File: src/rtl/dxi_pkg.sv
// rtl/dxi_pkg.sv - shared widths, types and round-robin pick helper for the dxi filter arbiter
package dxi_pkg;

  localparam int DXI_DATA_W = 72;
  localparam int DXI_PIX_W  = 8;
  localparam int DXI_CFG_W  = 2;
  localparam int RR_MAX     = 8;

  typedef logic [DXI_PIX_W-1:0]  pixel_t;
  typedef logic [DXI_DATA_W-1:0] window_t;
  typedef logic [DXI_CFG_W-1:0]  cfg_t;

  typedef struct packed {
    logic       found;
    logic [2:0] idx;
  } rr_pick_t;

  // First valid index strictly after ptr, wrapping over n requesters.
  function automatic rr_pick_t rr_pick(input logic [RR_MAX-1:0] valid,
                                       input logic [2:0] ptr,
                                       input int n);
    rr_pick_t r;
    int       k;
    r = '0;
    for (int i = 1; i <= RR_MAX; i++) begin
      k = (int'(ptr) + i) % n;
      if (i <= n && !r.found && valid[k[2:0]]) begin
        r.found = 1'b1;
        r.idx   = k[2:0];
      end
    end
    return r;
  endfunction

endpackage

File: src/rtl/dxi_tag_fifo.sv
// rtl/dxi_tag_fifo.sv - grant-order tag FIFO linking filter responses back to requesters
module dxi_tag_fifo #(
  parameter int WIDTH = 2,
  parameter int DEPTH = 4
) (
  input  logic                           i_clk,
  input  logic                           i_rstn,
  input  logic                           i_push,
  input  logic                           i_pop,
  input  logic [WIDTH-1:0]               i_din,
  output logic [WIDTH-1:0]               o_dout,
  output logic [$clog2(DEPTH+1)-1:0]     o_count,
  output logic                           o_full,
  output logic                           o_empty
);

  localparam int PTR_W = $clog2(DEPTH);
  localparam int CNT_W = $clog2(DEPTH + 1);

  logic [WIDTH-1:0] mem_q [DEPTH];
  logic [PTR_W-1:0] wr_q, wr_d, rd_q, rd_d;
  logic [CNT_W-1:0] cnt_q, cnt_d;
  logic             do_push, do_pop;

  assign o_full  = (cnt_q == CNT_W'(DEPTH));
  assign o_empty = (cnt_q == '0);
  assign o_count = cnt_q;
  assign o_dout  = mem_q[rd_q];

  always_comb begin
    do_push = i_push & ~o_full;
    do_pop  = i_pop & ~o_empty;
    wr_d    = do_push ? wr_q + PTR_W'(1) : wr_q;
    rd_d    = do_pop ? rd_q + PTR_W'(1) : rd_q;
    cnt_d   = cnt_q;
    if (do_push && !do_pop) cnt_d = cnt_q + CNT_W'(1);
    if (do_pop && !do_push) cnt_d = cnt_q - CNT_W'(1);
  end

  // Storage needs no reset: occupancy alone decides what is readable.
  always_ff @(posedge i_clk) begin
    if (do_push) mem_q[wr_q] <= i_din;
  end

  always_ff @(posedge i_clk or negedge i_rstn) begin
    if (!i_rstn) begin
      wr_q  <= '0;
      rd_q  <= '0;
      cnt_q <= '0;
    end else begin
      wr_q  <= wr_d;
      rd_q  <= rd_d;
      cnt_q <= cnt_d;
    end
  end

endmodule

File: src/rtl/dxi_filter_arbiter.sv
// rtl/dxi_filter_arbiter.sv - round-robin sharing of one 3x3 filter among N_REQ requesters
module dxi_filter_arbiter
  import dxi_pkg::*;
#(
  parameter int N_REQ     = 4,
  parameter int TAG_DEPTH = 4
) (
  input  logic                             i_clk,
  input  logic                             i_rstn,
  input  logic [N_REQ-1:0]                 i_req_valid,
  input  logic [N_REQ*DXI_DATA_W-1:0]      i_req_data,
  input  logic [N_REQ*DXI_CFG_W-1:0]       i_req_cfg,
  output logic [N_REQ-1:0]                 o_req_ready,
  output logic                             o_flt_valid,
  output logic [DXI_DATA_W-1:0]            o_flt_data,
  output logic [DXI_CFG_W-1:0]             o_flt_cfg,
  input  logic                             i_flt_ready,
  input  logic                             i_flt_out_valid,
  input  logic [DXI_PIX_W-1:0]             i_flt_out_data,
  output logic                             o_flt_out_ready,
  output logic [N_REQ-1:0]                 o_rsp_valid,
  output logic [DXI_PIX_W-1:0]             o_rsp_data,
  input  logic [N_REQ-1:0]                 i_rsp_ready,
  output logic [$clog2(TAG_DEPTH+1)-1:0]   o_inflight,
  output logic                             o_err_orphan
);

  localparam int TAG_W = (N_REQ > 1) ? $clog2(N_REQ) : 1;

  logic              flt_valid_q, flt_valid_d;
  window_t           flt_data_q, flt_data_d;
  cfg_t              flt_cfg_q, flt_cfg_d;
  logic [2:0]        ptr_q, ptr_d;
  logic              err_q, err_d;

  logic [RR_MAX-1:0] valid_ext;
  rr_pick_t          pick;
  logic              slot_free, can_grant, grant;
  window_t           sel_data;
  cfg_t              sel_cfg;
  logic [TAG_W-1:0]  sel_tag, head;
  logic              fifo_full, fifo_empty, rsp_ready_head, pop;

  dxi_tag_fifo #(
    .WIDTH (TAG_W),
    .DEPTH (TAG_DEPTH)
  ) u_tag_fifo (
    .i_clk   (i_clk),
    .i_rstn  (i_rstn),
    .i_push  (grant),
    .i_pop   (pop),
    .i_din   (sel_tag),
    .o_dout  (head),
    .o_count (o_inflight),
    .o_full  (fifo_full),
    .o_empty (fifo_empty)
  );

  // A full tag FIFO blocks grants even if a pop lands in the same cycle.
  always_comb begin
    valid_ext              = '0;
    valid_ext[N_REQ-1:0]   = i_req_valid;
    pick                   = rr_pick(valid_ext, ptr_q, N_REQ);
    slot_free              = ~flt_valid_q | i_flt_ready;
    can_grant              = i_rstn & slot_free & ~fifo_full;
    grant                  = can_grant & pick.found;
    o_req_ready            = '0;
    sel_data               = '0;
    sel_cfg                = '0;
    sel_tag                = '0;
    for (int k = 0; k < N_REQ; k++) begin
      if (pick.idx == 3'(k)) begin
        o_req_ready[k] = grant;
        sel_data       = i_req_data[k*DXI_DATA_W +: DXI_DATA_W];
        sel_cfg        = i_req_cfg[k*DXI_CFG_W +: DXI_CFG_W];
        sel_tag        = TAG_W'(k);
      end
    end

    flt_valid_d = flt_valid_q;
    flt_data_d  = flt_data_q;
    flt_cfg_d   = flt_cfg_q;
    ptr_d       = ptr_q;
    if (grant) begin
      flt_valid_d = 1'b1;
      flt_data_d  = sel_data;
      flt_cfg_d   = sel_cfg;
      ptr_d       = pick.idx;
    end else if (slot_free) begin
      flt_valid_d = 1'b0;
    end
  end

  always_comb begin
    o_rsp_valid    = '0;
    rsp_ready_head = 1'b0;
    for (int k = 0; k < N_REQ; k++) begin
      if (head == TAG_W'(k)) begin
        o_rsp_valid[k] = i_flt_out_valid & ~fifo_empty;
        rsp_ready_head = i_rsp_ready[k];
      end
    end
    o_rsp_data      = i_flt_out_data;
    o_flt_out_ready = ~fifo_empty & rsp_ready_head;
    pop             = i_flt_out_valid & o_flt_out_ready;
    err_d           = err_q | (i_flt_out_valid & fifo_empty);
  end

  always_ff @(posedge i_clk or negedge i_rstn) begin
    if (!i_rstn) begin
      flt_valid_q <= 1'b0;
      flt_data_q  <= '0;
      flt_cfg_q   <= '0;
      ptr_q       <= 3'(N_REQ - 1);
      err_q       <= 1'b0;
    end else begin
      flt_valid_q <= flt_valid_d;
      flt_data_q  <= flt_data_d;
      flt_cfg_q   <= flt_cfg_d;
      ptr_q       <= ptr_d;
      err_q       <= err_d;
    end
  end

  assign o_flt_valid  = flt_valid_q;
  assign o_flt_data   = flt_data_q;
  assign o_flt_cfg    = flt_cfg_q;
  assign o_err_orphan = err_q;

endmodule

File: config.mk
export PLATFORM = ihp-sg13g2
export DESIGN_NAME = dxi_filter_arbiter
export DESIGN_NICKNAME = d
export VERILOG_FILES = /design/src/rtl/dxi_pkg.sv /design/src/rtl/dxi_tag_fifo.sv /design/src/rtl/dxi_filter_arbiter.sv
export SDC_FILE = /design/constraint.sdc
export NUM_CORES = 1
export LEC_CHECK = 0
export BUFFER_PORTS_ARGS = -buffer_cell sg13g2_buf_1
export CORE_UTILIZATION = 48
export DETAILED_ROUTE_END_ITERATION = 10
export HOLD_SLACK_MARGIN = 0.02
export PLACE_DENSITY = 0.92
export SYNTH_ARGS = -nofsm -noshare
export SYNTH_HDL_FRONTEND = slang
export SYNTH_SLANG_ARGS = --single-unit
File: constraint.sdc
create_clock -name i_clk -period 2.2 [get_ports i_clk]
set_input_delay 0.44 -clock i_clk [delete_from_list [all_inputs] [get_ports i_clk]]
set_output_delay 0.44 -clock i_clk [all_outputs]
set_load 0.01 [all_outputs]
# Word-level counts from Yosys, hierarchy flattened
# Memories as Yosys holds them, arrays and structs flattened.
# Cells that the tools add are included.
dict set report word_totals {
  register_bits 85
  ramBits 8
  input_bits 316
  output_inout_bits 96
  elab_cells 106
  memories 1
}
dict set report classes {
  add_sub_neg 8
  order_cmp 4
  n_eq_ne 7
  muxes 41
  bitwise_logic 18
  reduce_logical 19
}
# memory depth width read_ports rd_clocked_by_memory_dff write_ports line
set memory_table {}
lappend memory_table {u_tag_fifo.mem_q 4 2 1 0 1 dxi_tag_fifo.sv:20} ;# logic [WIDTH-1:0] mem_q [DEPTH];
# cell count
set op_table {}
lappend op_table {{two-way mux 72 bit} 4}
lappend op_table {{two-way mux 1 bit} 21}
lappend op_table {{< comparator 3 x 4 -> 1 bit (second input constant)} 4}
lappend op_table {{two-way mux 4 bit} 4}
lappend op_table {{binary-select mux 1 bit (select 3 bit)} 4}
lappend op_table {{two-way mux 2 bit} 6}
lappend op_table {{AND 1 bit} 9}
lappend op_table {{adder 2 x 1 -> 2 bit (second input constant)} 4}
lappend op_table {{OR reduction 2 bit} 4}
lappend op_table {{== test 3 x 2 -> 1 bit (second input constant)} 2}
lappend op_table {{logical NOT 3 bit} 2}
lappend op_table {{two-way mux 3 bit} 2}
lappend op_table {{logical AND 1 bit} 5}
lappend op_table {{logical NOT 1 bit} 5}
lappend op_table {{adder 2 bit (second input constant)} 2}
lappend op_table {{AND 1 bit (first input constant)} 4}
lappend op_table {{== test 2 bit (second input constant)} 2}
lappend op_table {{nonzero test 2 bit} 2}
lappend op_table {{adder 3 x 1 -> 3 bit (second input constant)} 1}
lappend op_table {{== test 3 x 1 -> 1 bit (second input constant)} 1}
lappend op_table {{== test 3 bit (second input constant)} 1}
lappend op_table {{NOT 1 bit} 3}
lappend op_table {{subtractor 3 x 1 -> 3 bit (second input constant)} 1}
lappend op_table {{== test 2 x 1 -> 1 bit (second input constant)} 1}
lappend op_table {{2 further kinds} 3}

# Logic depth before layout (Yosys ltp)
# Gate-level depths: netlist (run 1).
dict set report depth {
  depth_word 20
  ltp_mapped 8
}

# Cells and area by module
# Synthesis (run 1) repeated with hierarchy kept, for this count alone.
dict set report unflattened {
  cells_unflattened 700
  hier_area_um2 11649.9
}
# mod n_inst cells_each area_each_um2 seq_area_each_um2
set modules_own_cells {}
lappend modules_own_cells {dxi_filter_arbiter 1 635 10267.3 3821.1}
lappend modules_own_cells {dxi_tag_fifo 1 65 1382.6 734.8}

# Worst setup path before layout (run 1)
# OpenSTA, ideal clock, no wires.
dict set report synth_timing {
  path_kind {input -> output}
  startpoint {input i_req_valid[1]}
  endpoint {output o_req_ready[0]}
  arrival_ps 1241
  setup_slack_ps 519
  stages 8
  n_path_buf 3
  cell_sequence {nand2b_1 -> nand4_1 -> o21ai_1 -> buf_2 -> buf_8 -> buf_2 -> inv_1 -> nor3_1}
}
dict set report synth_via {
  elab_chain_len 14
}
# element line
set synth_lines {}
lappend synth_lines {{start: declaration} dxi_filter_arbiter.sv:10} ;# input logic [N_REQ-1:0] i_req_valid,
lappend synth_lines {{binary-select mux 1 bit (select 3 bit)} dxi_pkg.sv:27} ;# if (i <= n && !r.found && valid[k[2:0]]) begin
lappend synth_lines {{two-way mux 1 bit (not written as such)} dxi_pkg.sv:27}
lappend synth_lines {{two-way mux 4 bit} dxi_pkg.sv:27}
lappend synth_lines {{logical NOT 1 bit} dxi_pkg.sv:27}
lappend synth_lines {{logical AND 1 bit} dxi_pkg.sv:27}
lappend synth_lines {{two-way mux 4 bit} dxi_pkg.sv:27}
lappend synth_lines {{logical NOT 1 bit} dxi_pkg.sv:27}
lappend synth_lines {{logical AND 1 bit} dxi_pkg.sv:27}
lappend synth_lines {{two-way mux 4 bit} dxi_pkg.sv:27}
lappend synth_lines {{logical NOT 1 bit} dxi_pkg.sv:27}
lappend synth_lines {{logical AND 1 bit} dxi_pkg.sv:27}
lappend synth_lines {{two-way mux 4 bit (*)} dxi_pkg.sv:27}
lappend synth_lines {{logical NOT 3 bit / AND 1 bit (equally long branches)} {dxi_filter_arbiter.sv:72, dxi_filter_arbiter.sv:66}}
lappend synth_lines {{two-way mux 1 bit (*)} dxi_filter_arbiter.sv:72} ;# if (pick.idx == 3'(k)) begin
lappend synth_lines {{end: declaration} dxi_filter_arbiter.sv:13} ;# output logic [N_REQ-1:0] o_req_ready,
# Every way passes the cells marked *; elsewhere a longest branch is shown, timed or not. The select of a mux whose other input is x is not followed.

# Worst setup path after layout (run 1)
dict set report layout_timing {
  startpoint {input i_req_valid[3]}
  endpoint {output o_req_ready[3]}
}
dict set report layout_via {
  elab_chain_len 14
}
# element line
set layout_lines {}
lappend layout_lines {{binary-select mux 1 bit (select 3 bit)} dxi_pkg.sv:27}
lappend layout_lines {{two-way mux 1 bit (not written as such)} dxi_pkg.sv:27}
lappend layout_lines {{two-way mux 4 bit} dxi_pkg.sv:27}
lappend layout_lines {{logical NOT 1 bit} dxi_pkg.sv:27}
lappend layout_lines {{logical AND 1 bit} dxi_pkg.sv:27}
lappend layout_lines {{two-way mux 4 bit} dxi_pkg.sv:27}
lappend layout_lines {{logical NOT 1 bit} dxi_pkg.sv:27}
lappend layout_lines {{logical AND 1 bit} dxi_pkg.sv:27}
lappend layout_lines {{two-way mux 4 bit} dxi_pkg.sv:27}
lappend layout_lines {{logical NOT 1 bit} dxi_pkg.sv:27}
lappend layout_lines {{logical AND 1 bit} dxi_pkg.sv:27}
lappend layout_lines {{two-way mux 4 bit (*)} dxi_pkg.sv:27}
lappend layout_lines {{== test 3 x 2 -> 1 bit / AND 1 bit (equally long branches)} {dxi_filter_arbiter.sv:72, dxi_filter_arbiter.sv:66}}
lappend layout_lines {{two-way mux 1 bit (*)} dxi_filter_arbiter.sv:72}
# Marks and branches as above.

==> impl_metrics.tcl, run 1 <==
set metrics [dict create \
    status "finished with violations" \
    failing_checks "fanout limit" \
    syn2layout_area_growth_pct 37.5 \
    fin_area_um2 13800 \
    slew_headroom_pct 89.0 \
    drv_slew 0 \
    worst_setup_path_end_kind "primary output" \
    non_filler_instance_count_after_layout 805 \
    final_number_of_hold_violating_endpoints 0 \
    static_leakage_nw 513 \
    crit_arrival_ns 1.37 \
    die_width_um 180 \
    cts_tree "done" \
    dp.cells 785 \
    metal4_usage_pct 0.140 \
    final_period_minus_worst_setup_slack_ns 1.81 \
    port_buffers 395 \
    cts_resized 0 \
    placeableCoreArea_um2 20200 \
    p_per_area_nw_per_um2 638 \
    io-pin-count 412 \
    holdCritPathClass "register to register" \
    netlist-cell-type-count 27 \
    antenna_found_initial 0 \
    number_of_failing_setup_endpoints_in_the_final_timing_report 0 \
    clock_insertion_delay_at_the_later_pin_of_the_skew_report_ns 0.30 \
    netlist_instances 357 \
    tritoncts.num_buffers 17 \
    timing.critical_path.from_type "input port" \
    final.setup.tns_ns 0 \
    ff2ff_path_depth 8 \
    syn_warnings 1 \
    cts_sinks 93 \
    crit_fanout 7 \
    layout_commonest_cell "sg13g2_buf_1" \
    grt_use_total_pct 11.2 \
    yosys_register_bits 93 \
    row_count 37 \
    post_detailed_route_drc_marker_count 0 \
    die_y_um 180 \
    finalClockSkew_ns 0.0198 \
    layout.nets 1120 \
    route.detailed.vias_per_inst 5.73 \
    count_of_inserted_antenna_diode_cells 0 \
    layout-drive-gt1-share_pct 4.35 \
    ctsRootBufferMaster "sg13g2_buf_8" \
    post-cts-setup-buffers 0 \
    highest_achievable_clock_rate_mhz 552 \
    cts.htree.levels 4 \
    regArea_um2 4560 \
    report.power.total_mw 8.83 \
    drv_fanout 1 \
    timing.setup.critical_path_class "input port to primary output" \
    multiInputGateArea_um2 5020 \
    synth.yosys.seq_area_share_pct 45.3 \
    grt_most_used_layer "Metal2" \
    mostFrequentLayoutCells "sg13g2_buf_1 (444), sg13g2_dfrbpq_1 (93), sg13g2_mux2_1 (84)" \
    pin_count_of_the_biggest_net_entering_global_routing 17 \
    final_weighted_congestion_in_routability_driven_placement 0.636 \
    grt_pass1_wl_um 39800 \
    clock_tree.buffer_depth 2 \
    tightest_pin_transition_ns 0.276 \
    timing.max_cap.violations 0 \
    worst-endpoint-required_ns 1.76 \
    max_vdd_drop_mv 5.85 \
    start_util_pct 49.8 \
    postLayoutCoreUtil_pct 68.4 \
    ant_nets 0 \
    global_route.usage.metal2_pct 28.2 \
    post_synth_instance_area_um2 10100 \
    gr-total-overflow 0 \
    clk_pin_slew_ns 0.03 \
    rsz0062_at_grt "false" \
    finalWirelength_um 28200 \
    n_tap_cell 0 \
    avgSynthCellArea_um2 28.2 \
    grt.metal3_usage_pct 17.8 \
    wl_per_cell_um 35.0 \
    dr.first_iter.drc_count 278 \
    cts_hold_buffers_added 0 \
    fin_crit_sh_pct 82.4 \
    worstHoldPathCells 1 \
    first_global_vias 5139 \
    num_vias 4611 \
    placedInstanceArea_um2 13100 \
    detailed_place_hpwl_um 25100 \
    filler_cell_count 868 \
    tritonroute_pass_1_iters 4 \
    floorplan.die_area_um2 32300 \
]
## area by class of cell
cell class,instances,share of cell area [%]
clock buffers,17,5.42
clock inverters,3,0.118
inverters,4,0.157
multi-input cells,218,36.3
repair buffers,462,24.6
tie cells,8,0.420
flip-flops and latches,93,32.9
## cells in the mapped netlist (all sizes together)
master  count  area [um^2]
and3        2         25.4
nand3b      2         25.4
xnor2       4         58.1
or2         1         9.07
mux4       77         2930
nor2        3         21.8
nor2b       5         45.4
nand3       3         27.2
tiehi       1         7.26
nand2b      4         36.3
inv         4         21.8
nand4       2         21.8
a21o        1         12.7
dfrbpq     93         4560
xor2        3         43.5
o21ai       5         45.4
buf        41          452
nand2       7         50.8
a22oi       1         10.8
or4         1         14.5
nor3        5         45.4
a21oi       3         27.2
and2        5         45.4
mux2       84         1520
## logic make-up after synthesis
logic type             synth area share (%)
multiplexers                           44.3
buffers and inverters                  4.71
flip-flops                             45.3
XOR/XNOR                               1.01
AO/OA/AOI/OAI                         0.955
other                                0.0721
AND/OR/NAND/NOR                        3.66
## registers in the layout, indices dropped and copies added, names as in the netlist
signal / flops
u_tag_fifo.rd_q: 2
u_tag_fifo.o_count: 3
o_flt_data: 72
u_tag_fifo.wr_q: 2
o_flt_cfg: 2
u_tag_fifo.mem_q: 8
ptr_q: 2
o_err_orphan: 1
o_flt_valid: 1
## critical path: stages
cell,delay (ns)
sg13g2_buf_1,0.11
sg13g2_or4_1,0.12
sg13g2_and3_1,0.17
sg13g2_nand2_1,0.20
sg13g2_nor2_1,0.13
sg13g2_and2_1,0.11
sg13g2_buf_1,0.09
## power by group
group / switching (mW) / internal [mW] / total (mW)
clock: 0.497 / 1.09 / 1.59
combinational: 1.38 / 2.08 / 3.47
sequential: 0.320 / 3.45 / 3.77
## layer usage
| metal | wire (um) | share of wire, % |
|---|---|---|
| Metal4 | 601 | 2.1 |
| Metal3 | 12200 | 43 |
| Metal5 | 0 | 0 |
| Metal2 | 15400 | 55 |
## worst paths after layout
kind	endpoint	slack (ns)	startpoint
setup / recovery	o_req_ready[3]	0.39	i_req_valid[3]
hold / removal	o_err_orphan$_DFF_PN0_	0.28	o_err_orphan$_DFF_PN0_
setup reg to reg	o_flt_data[35]$_DFFE_PN0P_	0.59	ptr_q[1]$_DFFE_PN1P_
hold reg to reg	o_err_orphan$_DFF_PN0_	0.28	o_err_orphan$_DFF_PN0_
max in group asynchronous	o_flt_data[65]$_DFFE_PN0P_	0.76	i_rstn
min in group asynchronous	u_tag_fifo.o_count[1]$_DFFE_PN0P_	0.56	i_rstn
## through the flow
| stage | setup WS [ns] | hold WS, ns |
|---|---|---|
| 2_1_floorplan | 0.519 | 0.281 |
| 3_3_place_gp | 0.350 | 0.273 |
| 3_5_place_dp | 0.294 | 0.273 |
| 4_1_cts | 0.393 | 0.281 |
| 5_1_grt | 0.279 | 0.301 |
| 6_report | 0.387 | 0.282 |
Note: power is estimated with default switching activity, not from simulation.
==> run 2: changes to the inputs <==
- CORE_UTILIZATION: 48 -> 45
- PLACE_DENSITY: 0.92 -> 0.87
- clock period: 2.2 -> 1.9 ns (I/O delays scaled with it)
==> run 2 against run 1 <==
- critical endpoint is now o_req_ready[2]
- highest routed layer unchanged
- largest cell class unchanged
- hold slack improved by 0.0039 ns
- power rose by 17%
- critical path type is now register to primary output
- cell area rose by 1.0%
- the run still ends with fanout limit unresolved
==> impl_metrics.tcl, run 2 (synthesis results as in run 1) <==
set metrics [dict create \
    timing.setup.critical_path_class "register to primary output" \
    clockPowerShare_pct 17.7 \
    route.detailed.vias_per_inst 5.71 \
    worstPathCellList "nand3b_1 > nand4_1 > o21ai_1 > buf_2 > nor3_1 > buf_1" \
    share_seq_of_total_power_pct 42.2 \
    crit_fanout 6 \
    status "finished with violations" \
    drv_slew 0 \
    dp.cells 781 \
    pre_cts_ws_ns 0.127 \
    clk_pin_slew_ns 0.03 \
    mostFrequentLayoutCells "sg13g2_buf_1 (431), sg13g2_dfrbpq_1 (93), sg13g2_mux2_1 (84)" \
    cts_resized 0 \
    placeableCoreArea_um2 21900 \
    post_detailed_route_drc_marker_count 0 \
    final.setup.worst_slack_ns 0.133 \
    cp_top_family "buffers and inverters" \
    pin_count_of_the_biggest_net_entering_global_routing 17 \
    wl_per_cell_um 34.9 \
    tritonroute_pass_1_iters 5 \
    grt_pass1_wl_um 40300 \
    placedInstanceArea_um2 13200 \
    worst_hold_slack_ns 0.286 \
    rsz0062_at_grt "false" \
    die_y_um 185 \
    flip_flop_count_of_the_largest_register_all_copies_and_words_added 72 \
    timing.critical_path.slowest_cell_delay_ns 0.25 \
    non_filler_instance_count_after_layout 801 \
    detailed_place_hpwl_um 25000 \
    net_sw_share_pct 24.8 \
    io-pin-count 412 \
    row_count 39 \
    crit_path_top_delay_cell "sg13g2_buf_2" \
    tritoncts.num_buffers 17 \
    floorplan.die_area_um2 34000 \
    clock_tree.buffer_depth 2 \
    clock_insertion_delay_at_the_later_pin_of_the_skew_report_ns 0.29 \
    final_weighted_congestion_in_routability_driven_placement 0.638 \
    post-cts-setup-buffers 0 \
    finalWirelength_um 28000 \
    first_global_vias 5149 \
    cts_sinks 93 \
    p_per_area_nw_per_um2 740 \
    failing_checks "fanout limit" \
    tightest_pin_transition_ns 0.516 \
    grt_use_total_pct 10.7 \
    layout.nets 1116 \
    final_number_of_hold_violating_endpoints 0 \
    max_vdd_drop_mv 5.42 \
    static_leakage_nw 609 \
    holdCritPathClass "register to register" \
    start_util_pct 45.9 \
    gr-total-overflow 0 \
    slew_headroom_pct 79.4 \
    worst_setup_path_end_kind "primary output" \
    internal_power_mw 7.78 \
    antenna_found_initial 0 \
    num_vias 4570 \
    fin_area_um2 14000 \
    timing.critical_path.from_type "register" \
    drv_fanout 1 \
    n_tap_cell 0 \
    ctsRootBufferMaster "sg13g2_buf_8" \
    p_comb_share_pct 40.1 \
    cts_tree "done" \
    report.power.total_mw 10.3 \
    fin_crit_sh_pct 93.0 \
    dr.first_iter.drc_count 248 \
    number_of_failing_setup_endpoints_in_the_final_timing_report 0 \
    path_buf_inv 2 \
    count_of_inserted_antenna_diode_cells 0 \
    final_period_minus_worst_setup_slack_ns 1.77 \
    highest_achievable_clock_rate_mhz 566 \
    worst-endpoint-required_ns 1.52 \
    crit_arrival_ns 1.39 \
    cts_hold_buffers_added 0 \
    postLayoutCoreUtil_pct 63.7 \
    layout-drive-gt1-share_pct 5.62 \
    final.setup.tns_ns 0 \
    die_width_um 185 \
    syn2layout_area_growth_pct 38.9 \
    port_buffers 395 \
    ant_nets 0 \
    cts.htree.levels 4 \
    switching_power_mw 2.56 \
    timing.max_cap.violations 0 \
    layout_commonest_cell "sg13g2_buf_1" \
    finalClockSkew_ns 0.00296 \
]
[run 2: cell types whose count changed in the layout (fill, tap and decap cells not counted), sizes merged]
cell and delta:
buf -4
[run 2: path summary, 6_finish.rpt]
check | startpoint | endpoint | slack (ns) | cells past startpoint
max | ptr_q[1]$_DFFE_PN1P_ | o_req_ready[2] | 0.13 | 6
min | o_err_orphan$_DFF_PN0_ | o_err_orphan$_DFF_PN0_ | 0.29 | 1
max reg2reg | ptr_q[1]$_DFFE_PN1P_ | o_flt_data[7]$_DFFE_PN0P_ | 0.35 | 7
min reg2reg | o_err_orphan$_DFF_PN0_ | o_err_orphan$_DFF_PN0_ | 0.29 | 1
max in group asynchronous | i_rstn | o_flt_data[37]$_DFFE_PN0P_ | 0.64 | 5
min in group asynchronous | i_rstn | o_flt_data[26]$_DFFE_PN0P_ | 0.33 | 1
[run 2: layout make-up]
| class | instances | area [um^2] |
|---|---|---|
| Tie cell | 8 | 58.1 |
| Multi-Input combinational cell | 218 | 5020 |
| Inverter | 4 | 23.6 |
| Sequential cell | 93 | 4560 |
| Clock buffer | 17 | 749 |
| Clock inverter | 3 | 16.3 |
| Fill cell | 1039 | 7960 |
| Timing Repair Buffer | 458 | 3550 |
[run 2: power by group through the flow]
| stage | clock [mW] | sequential, mW | combinational [mW] |
|---|---|---|---|
| 2_1_floorplan | 0 | 4.46 | 2.80 |
| 3_3_place_gp | 0 | 4.37 | 4.08 |
| 3_5_place_dp | 0 | 4.40 | 4.16 |
| 4_1_cts | 1.86 | 4.38 | 4.17 |
| 5_1_grt | 1.94 | 4.46 | 4.40 |
| 6_report | 1.83 | 4.37 | 4.15 |
[run 2: layer usage]
layer,vias to the layer above,routed length (um),global-route usage (%)
Metal5,-,0,0
Metal4,0,530,0.119
Metal3,89,11600,16.1
Metal2,2046,15800,27.9
Metal1,2435,-,-
